<file path="src/rtl/dram_arbiter.sv">
// -----------------------------------------------------------------------------
// dram_arbiter
//
// Arbitrates single outstanding DRAM accesses between two requesters:
// requester 0 (CPU data port) and requester 1 (debug loader). A request is
// sampled only in IDLE. Simultaneous requests are resolved round-robin against
// the last granted requester. The granted command is latched and held on the
// DRAM port for the whole access. A watchdog counts BUSY cycles without
// dram_ready and traps the FSM in ERROR on expiry; only reset leaves ERROR.
//
// Ports
//   clk, rst                  clock, asynchronous active-low reset
//   en_k, r_nw_k, addr_k,     request k (k = 0,1): enable (held until ready_k),
//   wdata_k                   read/not-write, address, write data
//   ready_k                   one-cycle completion pulse to requester k
//   rdata                     registered read data, valid while ready_k = 1
//   dram_enable, dram_r_nw,   DRAM command port, driven from the latched
//   dram_addr, dram_wdata     command registers
//   dram_rdata, dram_ready    DRAM read data and completion (sampled in BUSY)
//   error                     sticky timeout flag
//   state_debug               current FSM state encoding
// -----------------------------------------------------------------------------
module dram_arbiter #(
  parameter int NUMBIT    = 32,
  parameter int ADDR_SIZE = 32,
  parameter int TIMEOUT   = 16   // legal range 1..255
) (
  input  logic                 clk,
  input  logic                 rst,
  input  logic                 en_0,
  input  logic                 r_nw_0,
  input  logic [ADDR_SIZE-1:0] addr_0,
  input  logic [NUMBIT-1:0]    wdata_0,
  input  logic                 en_1,
  input  logic                 r_nw_1,
  input  logic [ADDR_SIZE-1:0] addr_1,
  input  logic [NUMBIT-1:0]    wdata_1,
  output logic                 ready_0,
  output logic                 ready_1,
  output logic [NUMBIT-1:0]    rdata,
  output logic                 dram_enable,
  output logic                 dram_r_nw,
  output logic [ADDR_SIZE-1:0] dram_addr,
  output logic [NUMBIT-1:0]    dram_wdata,
  input  logic [NUMBIT-1:0]    dram_rdata,
  input  logic                 dram_ready,
  output logic                 error,
  output logic [1:0]           state_debug
);

  localparam logic [1:0] S_IDLE  = 2'd0;
  localparam logic [1:0] S_BUSY  = 2'd1;
  localparam logic [1:0] S_DONE  = 2'd2;
  localparam logic [1:0] S_ERROR = 2'd3;

  localparam int             CNT_W   = $clog2(TIMEOUT + 1);
  localparam logic [CNT_W-1:0] CNT_MAX = CNT_W'(TIMEOUT - 1);

  logic [1:0]           state;
  logic                 last_grant;   // also identifies the requester being served
  logic [CNT_W-1:0]     cnt;
  logic                 cmd_r_nw;
  logic [ADDR_SIZE-1:0] cmd_addr;
  logic [NUMBIT-1:0]    cmd_wdata;

  // Grant selection, only acted upon in IDLE.
  logic                 req_any;
  logic                 grant_idx;
  logic                 sel_r_nw;
  logic [ADDR_SIZE-1:0] sel_addr;
  logic [NUMBIT-1:0]    sel_wdata;

  // NOTE: every variable assigned in always_comb gets a default first so that
  // no path leaves it unassigned and no latch is inferred.
  always_comb begin
    req_any   = en_0 | en_1;
    grant_idx = 1'b0;
    if (en_0 && en_1) begin
      grant_idx = ~last_grant;       // tie: round robin
    end else if (en_1) begin
      grant_idx = 1'b1;
    end
    sel_r_nw  = grant_idx ? r_nw_1  : r_nw_0;
    sel_addr  = grant_idx ? addr_1  : addr_0;
    sel_wdata = grant_idx ? wdata_1 : wdata_0;
  end

  // NOTE: sequential state uses non-blocking assignments so every register
  // samples the pre-edge values of the others, independent of statement order.
  // NOTE: the command and read-data registers are reset too, so the DRAM port
  // and rdata show defined values from reset instead of X.
  always_ff @(posedge clk or negedge rst) begin
    if (!rst) begin
      state      <= S_IDLE;
      last_grant <= 1'b1;            // CPU wins the first tie
      cnt        <= '0;
      cmd_r_nw   <= 1'b0;
      cmd_addr   <= '0;
      cmd_wdata  <= '0;
      rdata      <= '0;
    end else begin
      case (state)
        S_IDLE: begin
          if (req_any) begin
            state      <= S_BUSY;
            last_grant <= grant_idx;
            cmd_r_nw   <= sel_r_nw;
            cmd_addr   <= sel_addr;
            cmd_wdata  <= sel_wdata;
            cnt        <= '0;
          end
        end
        S_BUSY: begin
          // Completion takes priority over the timeout on the same cycle.
          if (dram_ready) begin
            if (cmd_r_nw) begin
              rdata <= dram_rdata;
            end
            cnt   <= '0;
            state <= S_DONE;
          end else if (cnt == CNT_MAX) begin
            state <= S_ERROR;        // counter stops here, never wraps
          end else begin
            cnt <= cnt + 1'b1;
          end
        end
        S_DONE:  state <= S_IDLE;
        default: state <= S_ERROR;   // ERROR is terminal until reset
      endcase
    end
  end

  // Outputs decode straight from state so an asynchronous reset drops
  // dram_enable and the ready pulses immediately, without waiting for a clock.
  assign dram_enable = (state == S_BUSY);
  assign ready_0     = (state == S_DONE) && !last_grant;
  assign ready_1     = (state == S_DONE) &&  last_grant;
  assign error       = (state == S_ERROR);
  assign state_debug = state;
  assign dram_r_nw   = cmd_r_nw;
  assign dram_addr   = cmd_addr;
  assign dram_wdata  = cmd_wdata;

endmodule

</file>
<file path="config.mk">
export PLATFORM = ihp-sg13g2
export DESIGN_NAME = dram_arbiter
export DESIGN_NICKNAME = d
export VERILOG_FILES = /design/src/rtl/dram_arbiter.sv
export SDC_FILE = /design/constraint.sdc
export NUM_CORES = 1
export LEC_CHECK = 0
export ABC_AREA = 1
export BUFFER_PORTS_ARGS = -buffer_cell sg13g2_buf_2
export CAP_MARGIN = 10
export CORE_MARGIN = 24
export CORE_UTILIZATION = 48
export CTS_CLUSTER_DIAMETER = 100
export CTS_CLUSTER_SIZE = 4
export DETAILED_ROUTE_END_ITERATION = 12
export GPL_TIMING_DRIVEN = 0
export PLACE_DENSITY = 0.84
export SETUP_SLACK_MARGIN = 0.1
export SYNTH_ARGS = -nofsm -noshare
export SYNTH_HDL_FRONTEND = slang
export SYNTH_SLANG_ARGS = --single-unit
</file>
<file path="constraint.sdc">
create_clock -name clk -period 1.5 [get_ports clk]
set_clock_uncertainty 0.15 [all_clocks]
set_input_delay 0.15 -clock clk [delete_from_list [all_inputs] [get_ports clk]]
set_output_delay 0.15 -clock clk [all_outputs]
set_load 0.02 [all_outputs]
</file>
# Yosys cells after proc, flatten, opt, wreduce, memory -nomap -nowiden
# Index checks and enable logic that the tools add are counted.
# W data, S select, Z words.
# word_totals
ff_bits	105
out_inout_bits	103
word_cells	40
# op_classes
n_addsub	1
n_eq_ne	7
mux	13
n_bitwise	2
n_reduce_logical	10
# ops
op	count
$mux W32	2
$mux W5	3
$pmux W5 S2	1
$mux W2	3
$pmux W2 S3	1
$reduce_and A3 Y1	2
$add A5 B1 Y5 const B	1
$eq A5 B4 Y1 const B	1
$eq A2 B2 Y1 const B	2
$reduce_and A2 Y1	2
$logic_and A1 B1 Y1	3
$mux W1	3
$ne A3 B1 Y1 const B	1
$ne A3 B3 Y1 const B	1
$eq A2 B1 Y1 const B	1
$logic_not A2 Y1	1
$ne A2 B2 Y1 const B	1
$reduce_bool A2 Y1	1
$logic_not A1 Y1	1
$not A1 Y1	1
$or A1 B1 Y1	1

# Logic depth before layout (Yosys ltp)
# Gate-level depths: netlist of run 1.
# depth
ltp_word	4
mapped_depth	7
depth_no_buf	6

# Least setup slack after synthesis of run 1
# No wires, ideal clock.
# synth_timing
path_type	register to register
startpoint	register state[0], in the netlist state_debug[0]
endpoint	register rdata[0]
setup_time_ps	119
arrival_time_ps	883
required_time_ps	1231
setup_slack_ps	348
stages_incl_launch_ff	7
path_buffers	2
cell_sequence	dfrbpq_1 > buf_16 > inv_8 > nor3_2 > nand2_2 > buf_8 > mux2_1
# synth_between
elab_chain_cells	2
# synth_rtl
element	line	text
start: declaration	59	logic [1:0] state;
start signal: assignment	94	state <= S_IDLE;
start signal: assignment	105	state <= S_BUSY;
start signal: assignment	120	state <= S_DONE;
$eq A2 B1 Y1	102	case (state)
$reduce_and A3 Y1 (no line)	n/a	
end signal: assignment	117	rdata <= dram_rdata;
end: declaration	40	output logic [NUMBIT-1:0] rdata,
# Every way passes these cells.
# A chain may end at the register's enable or synchronous reset.

# Worst setup path after layout of run 1
# layout_timing
startpoint	input en_1
endpoint	register cmd_wdata[17], in the netlist dram_wdata[17]
# layout_between
elab_chain_cells	3
# layout_rtl
element	line	text
start: declaration	34	input logic en_1,
$mux W1 or $logic_and A1 B1 Y1 (tied branches)	80, 78	
$mux W1	78	if (en_0 && en_1) begin
$mux W32	85	sel_wdata = grant_idx ? wdata_1 : wdata_0;
end signal: assignment	109	cmd_wdata <= sel_wdata;
end: declaration	64	logic [NUMBIT-1:0] cmd_wdata;
# Parallel ways exist; a longest one is shown, timed or not.

==> results.txt, run 1 <==
CP max stage cell: dlygate4sd3_1
total core area: 18000 sq um
grt ovf: 0
CP top delay family: buffers and inverters
Ant. Diodes: 0
sequential element share of the synthesized area: 57.5%
Worst Path Max Fanout: 8
top_reg_cell synth: dfrbpq_1
PwrDens: 828 nW/um^2
initial antenna violation count: 0
Port Buffers: 269
DRT Pass-1 Iters: 4
Slew Limit Fails: 0
largest cells by area after synthesis: dfrbpq_1, o21ai_1, nand2b_1
fraction of layout cells with a size suffix above 1: 35.5%
RSZ-0062 raised after global routing: true
P_leak: 372 nW
antenna viol nets, final: 0
DRC Markers: 0
largest net degree at the start of global routing: 17
Synth Warn #: 1
Setup crit end kind: flip-flop
final worst path period share: 91.9%
Startpoint Class: input port
largest area contributor in the netlist: dfrbpq_1
crit-path cells: buf_2, dlygate4sd3_1, nor2_1, nor3_2, buf_8, buf_8, buf_8, buf_8, buf_2, nand2b_2, o21ai_1
FILL cells: 543
fmax: 0.726 GHz
Crit path buffers/inverters: 7
Synth Register Bits: 105
setup violators final: 0
worst skew pair latency: 0.33 ns
Max Cap Viol: 0
Max-Slew Margin vs Limit: 89.8%
Die Width: 185 microns
final hold viol count: 0
switching share of power: 31.0%
Clock Tree Buf Depth: 2
Sink Count: 105
fin util: 83.6%
clock share of power: 12.4%
Total GRT Usage: 14.0%
H-tree lvl count: 4
Net Sw Power: 3.87 mW
master cell of the clock root buffer: buf_4
Worst Max-Slew Pin Slew: 0.255 ns
CTS tree: built
Synth-to-Final Area Change: 68.5%
initial drt markers: 558
Num CTS Buffers: 17
cell row count: 35
fin crit period: 1.38 ns
internal power: 8.61 mW
clock transition at the registers of the reported paths: 0.04 ns
pre-CTS setup slack: -0.209 ns
Yosys top cell area share: 57.5%
outcome: finished, violations left
setup ws final: 0.122 ns
sequential share of power: 49.4%
max-fanout violation count: 1
failing checks: fanout limit
Initial Utilization: 49.6%
most frequent CP cell: buf_8
Largest stage delay, worst path: 0.39 ns
die height: 185 microns
WL per Instance: 36.9 microns
Post-DP HPWL: 22.4 mm
Data required, critical path: 1.54 ns
worst hold path class: in2async
Netlist Area Pre-Place: 8950 sq um
well tap count: 0
routability congestion estimate: 0.630
io pins: 270
worst setup path class: in2reg
most frequent cell after synthesis: o21ai_1
Nets: 1158
Comb power frac: 38.2%
Avg Cell Area, Syn: 18.4 sq um
Die ar.: 34100 sq um
Yosys cell types: 22
Post-synth top cells: o21ai_1, dfrbpq_1, nand2b_1, nor2_1, mux2_1
global-route wire length before repair: 51.7 mm
Peak VDD IR: 21.5 mV
Critical Path AT: 1.42 ns
WL final: 36.7 mm
vias in the first global route: 6175
via count: 6180
Mapped Cells: 486
Syn Nets: 653
Vias/cell: 6.20
## final cells by class
cell class	instances	area (sq um)	share of cell area, %
clock inverters	7	38.1	0.253
inverters	15	98.0	0.650
clock buffers	17	392	2.60
plain buffers	34	544	3.61
multi-input cells	332	3190	21.2
flip-flops and latches	105	5150	34.1
repair buffers	486	5670	37.6
## layout by cell type (no fill, tap or decap), drive strengths merged
cell / n
buf: 371
dlygate4sd3: 166
o21ai: 128
dfrbpq: 105
nand2b: 69
nor2: 65
mux2: 32
inv: 22
nand2: 18
nand3: 8
nor3: 7
a21oi: 4
nor4: 1
## per-layer routing
metal	wire, microns	track usage (%)
Metal2	17700	35.2
Metal3	15400	20.5
Metal4	3470	2.48
Metal5	94	0
## final timing paths
kind	depth (start not counted)	slack (ns)	startpoint	to
min	2	0.06	rst	state_debug[1]
min reg2reg	2	0.14	dram_wdata[19]	dram_wdata[19]
max reg2reg	8	0.14	last_grant	dram_wdata[17]
min in group clk	6	0.12	en_1	dram_wdata[5]
max	11	0.12	en_1	dram_wdata[17]
max in group asynchronous	5	0.22	rst	dram_wdata[27]
## stage by stage
step	power (mW)	instance area, sq um	TNS [ns]	hold slack (ns)	instances
2_1_floorplan	8.36	8950	0	0.0970	486
3_3_place_gp	10.0	11400	-30.21	0.123	755
3_5_place_dp	10.2	11700	-7.41	0.126	802
4_1_cts	12.1	14900	0	0.0523	992
5_1_grt	13.0	15100	0	0.0691	996
6_report	12.5	15100	0	0.0577	996
## repair_timing
| item | CTS | global route |
|---|---|---|
| hold buffers | 166 | 0 |
| pin swaps | 0 | 8 |
| hold endpoints to repair | 104 | 0 |
| setup buffers | 0 | 4 |
| setup endpoints to repair | 61 | 78 |
| resized for setup | 15 | 31 |
## cell families (layout without fill, tap and decap cells)
kind of cell / after synthesis / after routing / share of synthesized area (%)
buffers and inverters: 49 / 559 / 6.91
multiplexers: 32 / 32 / 6.53
flip-flops: 105 / 105 / 57.5
AO/OA/AOI/OAI: 132 / 132 / 13.4
AND/OR/NAND/NOR: 168 / 168 / 15.6
## state kept, by name (all words and copies together), names as in the netlist
| signal | cells |
|---|---|
| rdata | 32 |
| cnt | 5 |
| last_grant | 1 |
| dram_addr | 32 |
| dram_wdata | 32 |
| state_debug | 2 |
| dram_r_nw | 1 |
## power by group through the flow
| stage | Sequential [mW] | Clock, mW | Combinational (mW) |
|---|---|---|---|
| global placement | 6.07 | 0 | 3.93 |
| detailed placement | 6.10 | 0 | 4.15 |
| floorplan | 6.76 | 0 | 1.60 |
| global route | 6.24 | 1.65 | 5.06 |
| CTS | 6.07 | 1.54 | 4.46 |
| finish | 6.17 | 1.54 | 4.77 |
Power figures use the tool's default switching activity.
==> run 2: changes to the inputs <==
--- a/config.mk
+++ b/config.mk
@@ -9,12 +9,12 @@
 export BUFFER_PORTS_ARGS = -buffer_cell sg13g2_buf_2
 export CAP_MARGIN = 10
 export CORE_MARGIN = 24
-export CORE_UTILIZATION = 48
+export CORE_UTILIZATION = 49
 export CTS_CLUSTER_DIAMETER = 100
 export CTS_CLUSTER_SIZE = 4
 export DETAILED_ROUTE_END_ITERATION = 12
 export GPL_TIMING_DRIVEN = 0
-export PLACE_DENSITY = 0.84
+export PLACE_DENSITY = 0.85
 export SETUP_SLACK_MARGIN = 0.1
 export SYNTH_ARGS = -nofsm -noshare
 export SYNTH_HDL_FRONTEND = slang
==> constraint.sdc (replaced) <==
create_clock -name clk -period 1.63 [get_ports clk]
set_clock_uncertainty 0.15 [all_clocks]
set_input_delay 0.163 -clock clk [delete_from_list [all_inputs] [get_ports clk]]
set_output_delay 0.163 -clock clk [all_outputs]
set_load 0.02 [all_outputs]
==> run 2 against run 1 <==
Effect of this change: the run still ends with fanout limit unresolved; setup slack got worse by 0.059 ns; clock power decreased by 8%; flip-flop and latch count unchanged; wire length increased by 5.1%; combinational power decreased by 6.7%; non-clock buffer count increased by 2; via count increased by 2.8%; clock-buffer cell count unchanged.
==> results.txt, run 2 (synthesized netlist as in run 1, its figures left out) <==
Num CTS Buffers: 17
commonest non-fill, non-tap cell in the layout: buf_2
Initial Utilization: 50.2%
initial antenna violation count: 0
clock share of power: 12.3%
internal power: 7.89 mW
final hold viol count: 0
fmax: 0.638 GHz
total core area: 17800 sq um
Post-DP HPWL: 22.4 mm
Worst Path Max Fanout: 8
master cell of the clock root buffer: buf_4
via count: 6350
Peak VDD IR: 9.73 mV
Clock Tree Buf Depth: 2
worst setup path class: in2reg
CP max stage cell: dlygate4sd3_1
RR Endpoint: rdata[18]
Die ar.: 33500 sq um
FF-to-FF setup slack: 0.15 ns
Largest stage delay, worst path: 0.41 ns
total power: 11.6 mW
vias in the first global route: 6134
largest net degree at the start of global routing: 17
P_leak: 365 nW
Min-Delay Endpoint: cnt[4]
crit-path cells: buf_2, dlygate4sd3_1, nor2_2, nor3_2, buf_8, buf_2, buf_1, o21ai_1, o21ai_1
setup violators final: 0
H-tree lvl count: 4
Port Buffers: 269
PwrDens: 773 nW/um^2
initial drt markers: 536
max-fanout violation count: 1
global-route wire length before repair: 53.1 mm
Total GRT Usage: 14.7%
cell row count: 35
Worst Max-Slew Pin Slew: 0.303 ns
well tap count: 0
Max Cap Viol: 0
RSZ-0062 raised after global routing: true
io pins: 270
Startpoint Class: input port
outcome: finished, violations left
hold_sp: en_0
grt ovf: 0
CP top delay family: buffers and inverters
Net Sw Power: 3.70 mW
final worst path period share: 96.2%
DRC Markers: 0
CTS tree: built
Vias/cell: 6.36
Synth-to-Final Area Change: 67.5%
worst-case reg-to-reg path depth: 8
clock transition at the registers of the reported paths: 0.04 ns
Comb power frac: 38.4%
Data required, critical path: 1.66 ns
switching share of power: 31.9%
setup TNS: 0 ns
CP startpoint: en_1
Hold WS: 0.0711 ns
Ant. Diodes: 0
worst hold path class: in2reg
WL final: 38.6 mm
Sink Count: 105
fraction of layout cells with a size suffix above 1: 34.7%
most frequent cells in the layout: buf_2, dlygate4sd3_1, o21ai_1
failing checks: fanout limit
sequential share of power: 49.3%
Slew Limit Fails: 0
Crit path buffers/inverters: 5
Non-Filler Instances: 998
Setup crit end kind: flip-flop
routability congestion estimate: 0.628
Nets: 1160
Max-Slew Margin vs Limit: 87.9%
fin crit period: 1.57 ns
worst skew pair latency: 0.34 ns
die height: 183 microns
antenna viol nets, final: 0
Critical Path AT: 1.60 ns
Die Width: 183 microns
fin util: 84.0%
reg-to-reg startpoint: state_debug[0]
WHS Path Cells: 4
DRT Pass-1 Iters: 5
placed cells: 806
WL per Instance: 38.6 microns
[run 2: cell count changes in the layout (fill, tap and decap cells not counted), sizes merged]
cell / before / now
dlygate4sd3: 166 / 165
buf: 371 / 374
[run 2: through the flow]
| stage | setup WS [ns] | cell area, sq um |
|---|---|---|
| 2_1_floorplan | 0.478 | 8950 |
| 3_3_place_gp | -0.172 | 11400 |
| 3_5_place_dp | -0.137 | 11800 |
| 4_1_cts | 0.110 | 14900 |
| 5_1_grt | 0.0381 | 15000 |
| 6_report | 0.0627 | 15000 |
[run 2: timing repair]
action,CTS,global route
resized for setup,4,19
pin swaps,0,2
hold endpoints to repair,104,0
setup buffers,0,3
hold buffers,166,0
setup endpoints to repair,48,80
gates cloned,0,0
[run 2: worst max-delay path by stage]
| stage | end | cells after the start |
|---|---|---|
| after floorplan | rdata[0] | 6 |
| after global placement | dram_addr[16] | 1 |
| after detailed placement | dram_wdata[31] | 9 |
| after CTS | state_debug[0] | 5 |
| after global routing | dram_wdata[3] | 11 |
| final | dram_wdata[6] | 9 |
[run 2: power groups by stage]
stage | combinational [mW] | clock, mW | sequential, mW
2_1_floorplan | 1.47 | 0 | 6.22
3_3_place_gp | 3.62 | 0 | 5.58
3_5_place_dp | 3.84 | 0 | 5.60
4_1_cts | 4.12 | 1.41 | 5.59
5_1_grt | 4.70 | 1.51 | 5.77
6_report | 4.45 | 1.42 | 5.71
[run 2: layout make-up]
class,count,area (sq um)
fill,527,2860
clock inverter,7,38.1
multi-input combinational,332,3200
timing repair buffer,488,5580
buffer,34,535
sequential,105,5150
inverter,15,98.0
clock buffer,17,392
[run 2: worst reg2reg max path, stage by stage (launching register included)]
cell and delay, ns:
dfrbpq_2 0.22, buf_16 0.09, inv_8 0.03, nor3_2 0.18, nand2_2 0.15, buf_1 0.13, buf_8 0.09, buf_2 0.13
mux2_1 0.17
[run 2: metal layers]
layer	global-route usage (%)	vias to the layer above	wire length [microns]
Metal1	-	2736	-
Metal2	37.8	3082	19000
Metal3	20.5	528	15500
Metal4	2.62	4	4030
Metal5	0	-	34
==> run 3: changes to the inputs <==
--- a/config.mk
+++ b/config.mk
@@ -9,12 +9,12 @@
 export BUFFER_PORTS_ARGS = -buffer_cell sg13g2_buf_2
 export CAP_MARGIN = 10
 export CORE_MARGIN = 24
-export CORE_UTILIZATION = 49
+export CORE_UTILIZATION = 37
 export CTS_CLUSTER_DIAMETER = 100
 export CTS_CLUSTER_SIZE = 4
 export DETAILED_ROUTE_END_ITERATION = 12
 export GPL_TIMING_DRIVEN = 0
-export PLACE_DENSITY = 0.85
+export PLACE_DENSITY = 0.67
 export SETUP_SLACK_MARGIN = 0.1
 export SYNTH_ARGS = -nofsm -noshare
 export SYNTH_HDL_FRONTEND = slang
==> run 3 against run 2 <==
Effect of this change: the flow still finishes with violations (fanout limit); power grew 4.3%; fmax grew 9.4%; non-clock buffer count shrank 5; sequential share of layout area shrank 0.66 points; cell count shrank 0.50%; wire length shrank 12%; via count shrank 8.8%; utilization shrank 19 points; clock power grew 58%; combinational power shrank 5.6%; clock-buffer cell count is the same; first-iteration DRC count shrank 33%; largest power group unchanged.
==> results.txt, run 3 (synthesized netlist as in run 1, its figures left out) <==
outcome: finished, violations left
failing checks: fanout limit
total power: 12.1 mW
CP top delay family: buffers and inverters
total core area: 23500 sq um
RSZ-0062 raised after global routing: false
Die ar.: 41400 sq um
worst skew pair latency: 0.30 ns
clock share of power: 18.5%
Setup crit end kind: flip-flop
Peak VDD IR: 6.27 mV
Sink Count: 105
P_leak: 694 nW
initial drt markers: 360
clock transition at the registers of the reported paths: 0.03 ns
setup ws final: 0.198 ns
reg-to-reg startpoint: last_grant
Ant. Diodes: 0
post-route cell area: 15300 sq um
antenna viol nets, final: 0
well tap count: 0
WL per Instance: 34.4 microns
Register Area: 5140 sq um
Post-DP HPWL: 22.6 mm
internal power: 8.61 mW
grt ovf: 0
sequential share of power: 46.7%
initial antenna violation count: 0
fmax: 0.698 GHz
Post-DP Area: 11700 sq um
Num CTS Buffers: 17
fraction of layout cells with a size suffix above 1: 34.1%
die height: 204 microns
Nets: 1155
Total GRT Usage: 10.7%
worst setup path class: reg2reg
Crit path buffers/inverters: 5
setup TNS: 0 ns
Min-Delay Endpoint: cnt[4]
hold_sp: en_1
Startpoint Class: flip-flop
Initial Utilization: 38.1%
cell row count: 40
via count: 5789
FILL cells: 1032
Setup Buffers After CTS: 0
area of the multi-input gates: 3190 sq um
setup violators final: 0
fin util: 65.0%
final worst path period share: 87.9%
H-tree lvl count: 4
CTS tree: built
Net Sw Power: 3.48 mW
Worst Path Max Fanout: 8
crit-path cells: inv_2, a21oi_2, buf_4, buf_2, buf_2, buf_1, o21ai_1, o21ai_1
WL final: 34.1 mm
pre-CTS setup slack: -0.164 ns
Max Cap Viol: 0
fin crit period: 1.43 ns
switching share of power: 28.8%
Port Buffers: 269
worst hold path class: in2reg
max-fanout violation count: 1
Worst Max-Slew Pin Slew: 0.247 ns
Critical Path AT: 1.44 ns
worst-case reg-to-reg path depth: 8
Die Width: 204 microns
Clock Tree Buf Depth: 2
most frequent cells in the layout: buf_2, dlygate4sd3_1, o21ai_1
vias in the first global route: 5924
Max-Slew Margin vs Limit: 90.2%
master cell of the clock root buffer: buf_8
Largest stage delay, worst path: 0.19 ns
final hold viol count: 0
WHS Path Cells: 4
largest net degree at the start of global routing: 17
PwrDens: 791 nW/um^2
commonest non-fill, non-tap cell in the layout: buf_2
Synth-to-Final Area Change: 70.7%
DRT Pass-1 Iters: 5
CP max stage cell: dfrbpq_1
RR Endpoint: dram_addr[11]
DRC Markers: 0
routability congestion estimate: 0.621
io pins: 270
Comb power frac: 34.8%
FF-to-FF setup slack: 0.20 ns
Vias/cell: 5.83
Data required, critical path: 1.64 ns
Slew Limit Fails: 0
global-route wire length before repair: 48.6 mm
-- run 3: cell count changes in the layout (fill, tap and decap cells not counted), moves of 2 or more --
cell    previous run  this run
buf_16             1        17
buf_8             29        14
buf_4              7         4
buf_2            296       294
-- run 3: final cells by class --
| cell class | instances | area share [%] |
|---|---|---|
| flip-flops and latches | 105 | 33.7 |
| plain buffers | 34 | 3.50 |
| multi-input cells | 332 | 20.9 |
| repair buffers | 483 | 36.2 |
| clock buffers | 17 | 4.90 |
| clock inverters | 7 | 0.249 |
| inverters | 15 | 0.641 |
-- run 3: metrics by stage --
step,cells,hold slack (ns)
finish,993,0.0229
global route,993,0.0240
CTS,994,0.00395
detailed placement,804,0.130
global placement,755,0.122
floorplan,486,0.110
-- run 3: layer usage --
metal	share of wire (%)	GRT usage, %	wire (microns)
Metal5	0.026	0	9
Metal2	51	27.2	17500
Metal3	42	15.8	14500
Metal4	6.2	1.24	2100
-- run 3: repair_timing --
| item | 4_1_cts | 5_1_grt |
|---|---|---|
| cloned | 0 | 0 |
| resized for setup | 6 | 10 |
| hold buffers | 166 | 0 |
| setup endpoints to repair | 54 | 47 |
| hold endpoints to repair | 104 | 0 |
-- run 3: how the worst max path moves through the flow --
stage / startpoint / endpoint / slack, ns / cells past startpoint
2_1_floorplan: state_debug[0] / rdata[0] / 0.48 / 6
3_3_place_gp: rst / dram_addr[13] / -0.23 / 1
3_5_place_dp: state_debug[0] / dram_addr[27] / -0.16 / 9
4_1_cts: state_debug[0] / state_debug[0] / 0.12 / 5
5_1_grt: last_grant / dram_wdata[15] / 0.12 / 9
6_report: last_grant / dram_addr[11] / 0.20 / 8
-- run 3: worst min-delay path, cell delays in order --
cell and delay (ns):
buf_2 0.06, nor2_1 0.05, a21oi_1 0.09, a21oi_1 0.07
-- run 3: power by group through the flow --
stage          sequential [mW]  combinational [mW]  clock (mW)
2_1_floorplan             6.22                1.47           0
3_3_place_gp              5.59                3.67           0
3_5_place_dp              5.61                3.82           0
4_1_cts                   5.60                4.11        2.27
5_1_grt                   5.72                4.50        2.36
6_report                  5.65                4.20        2.24
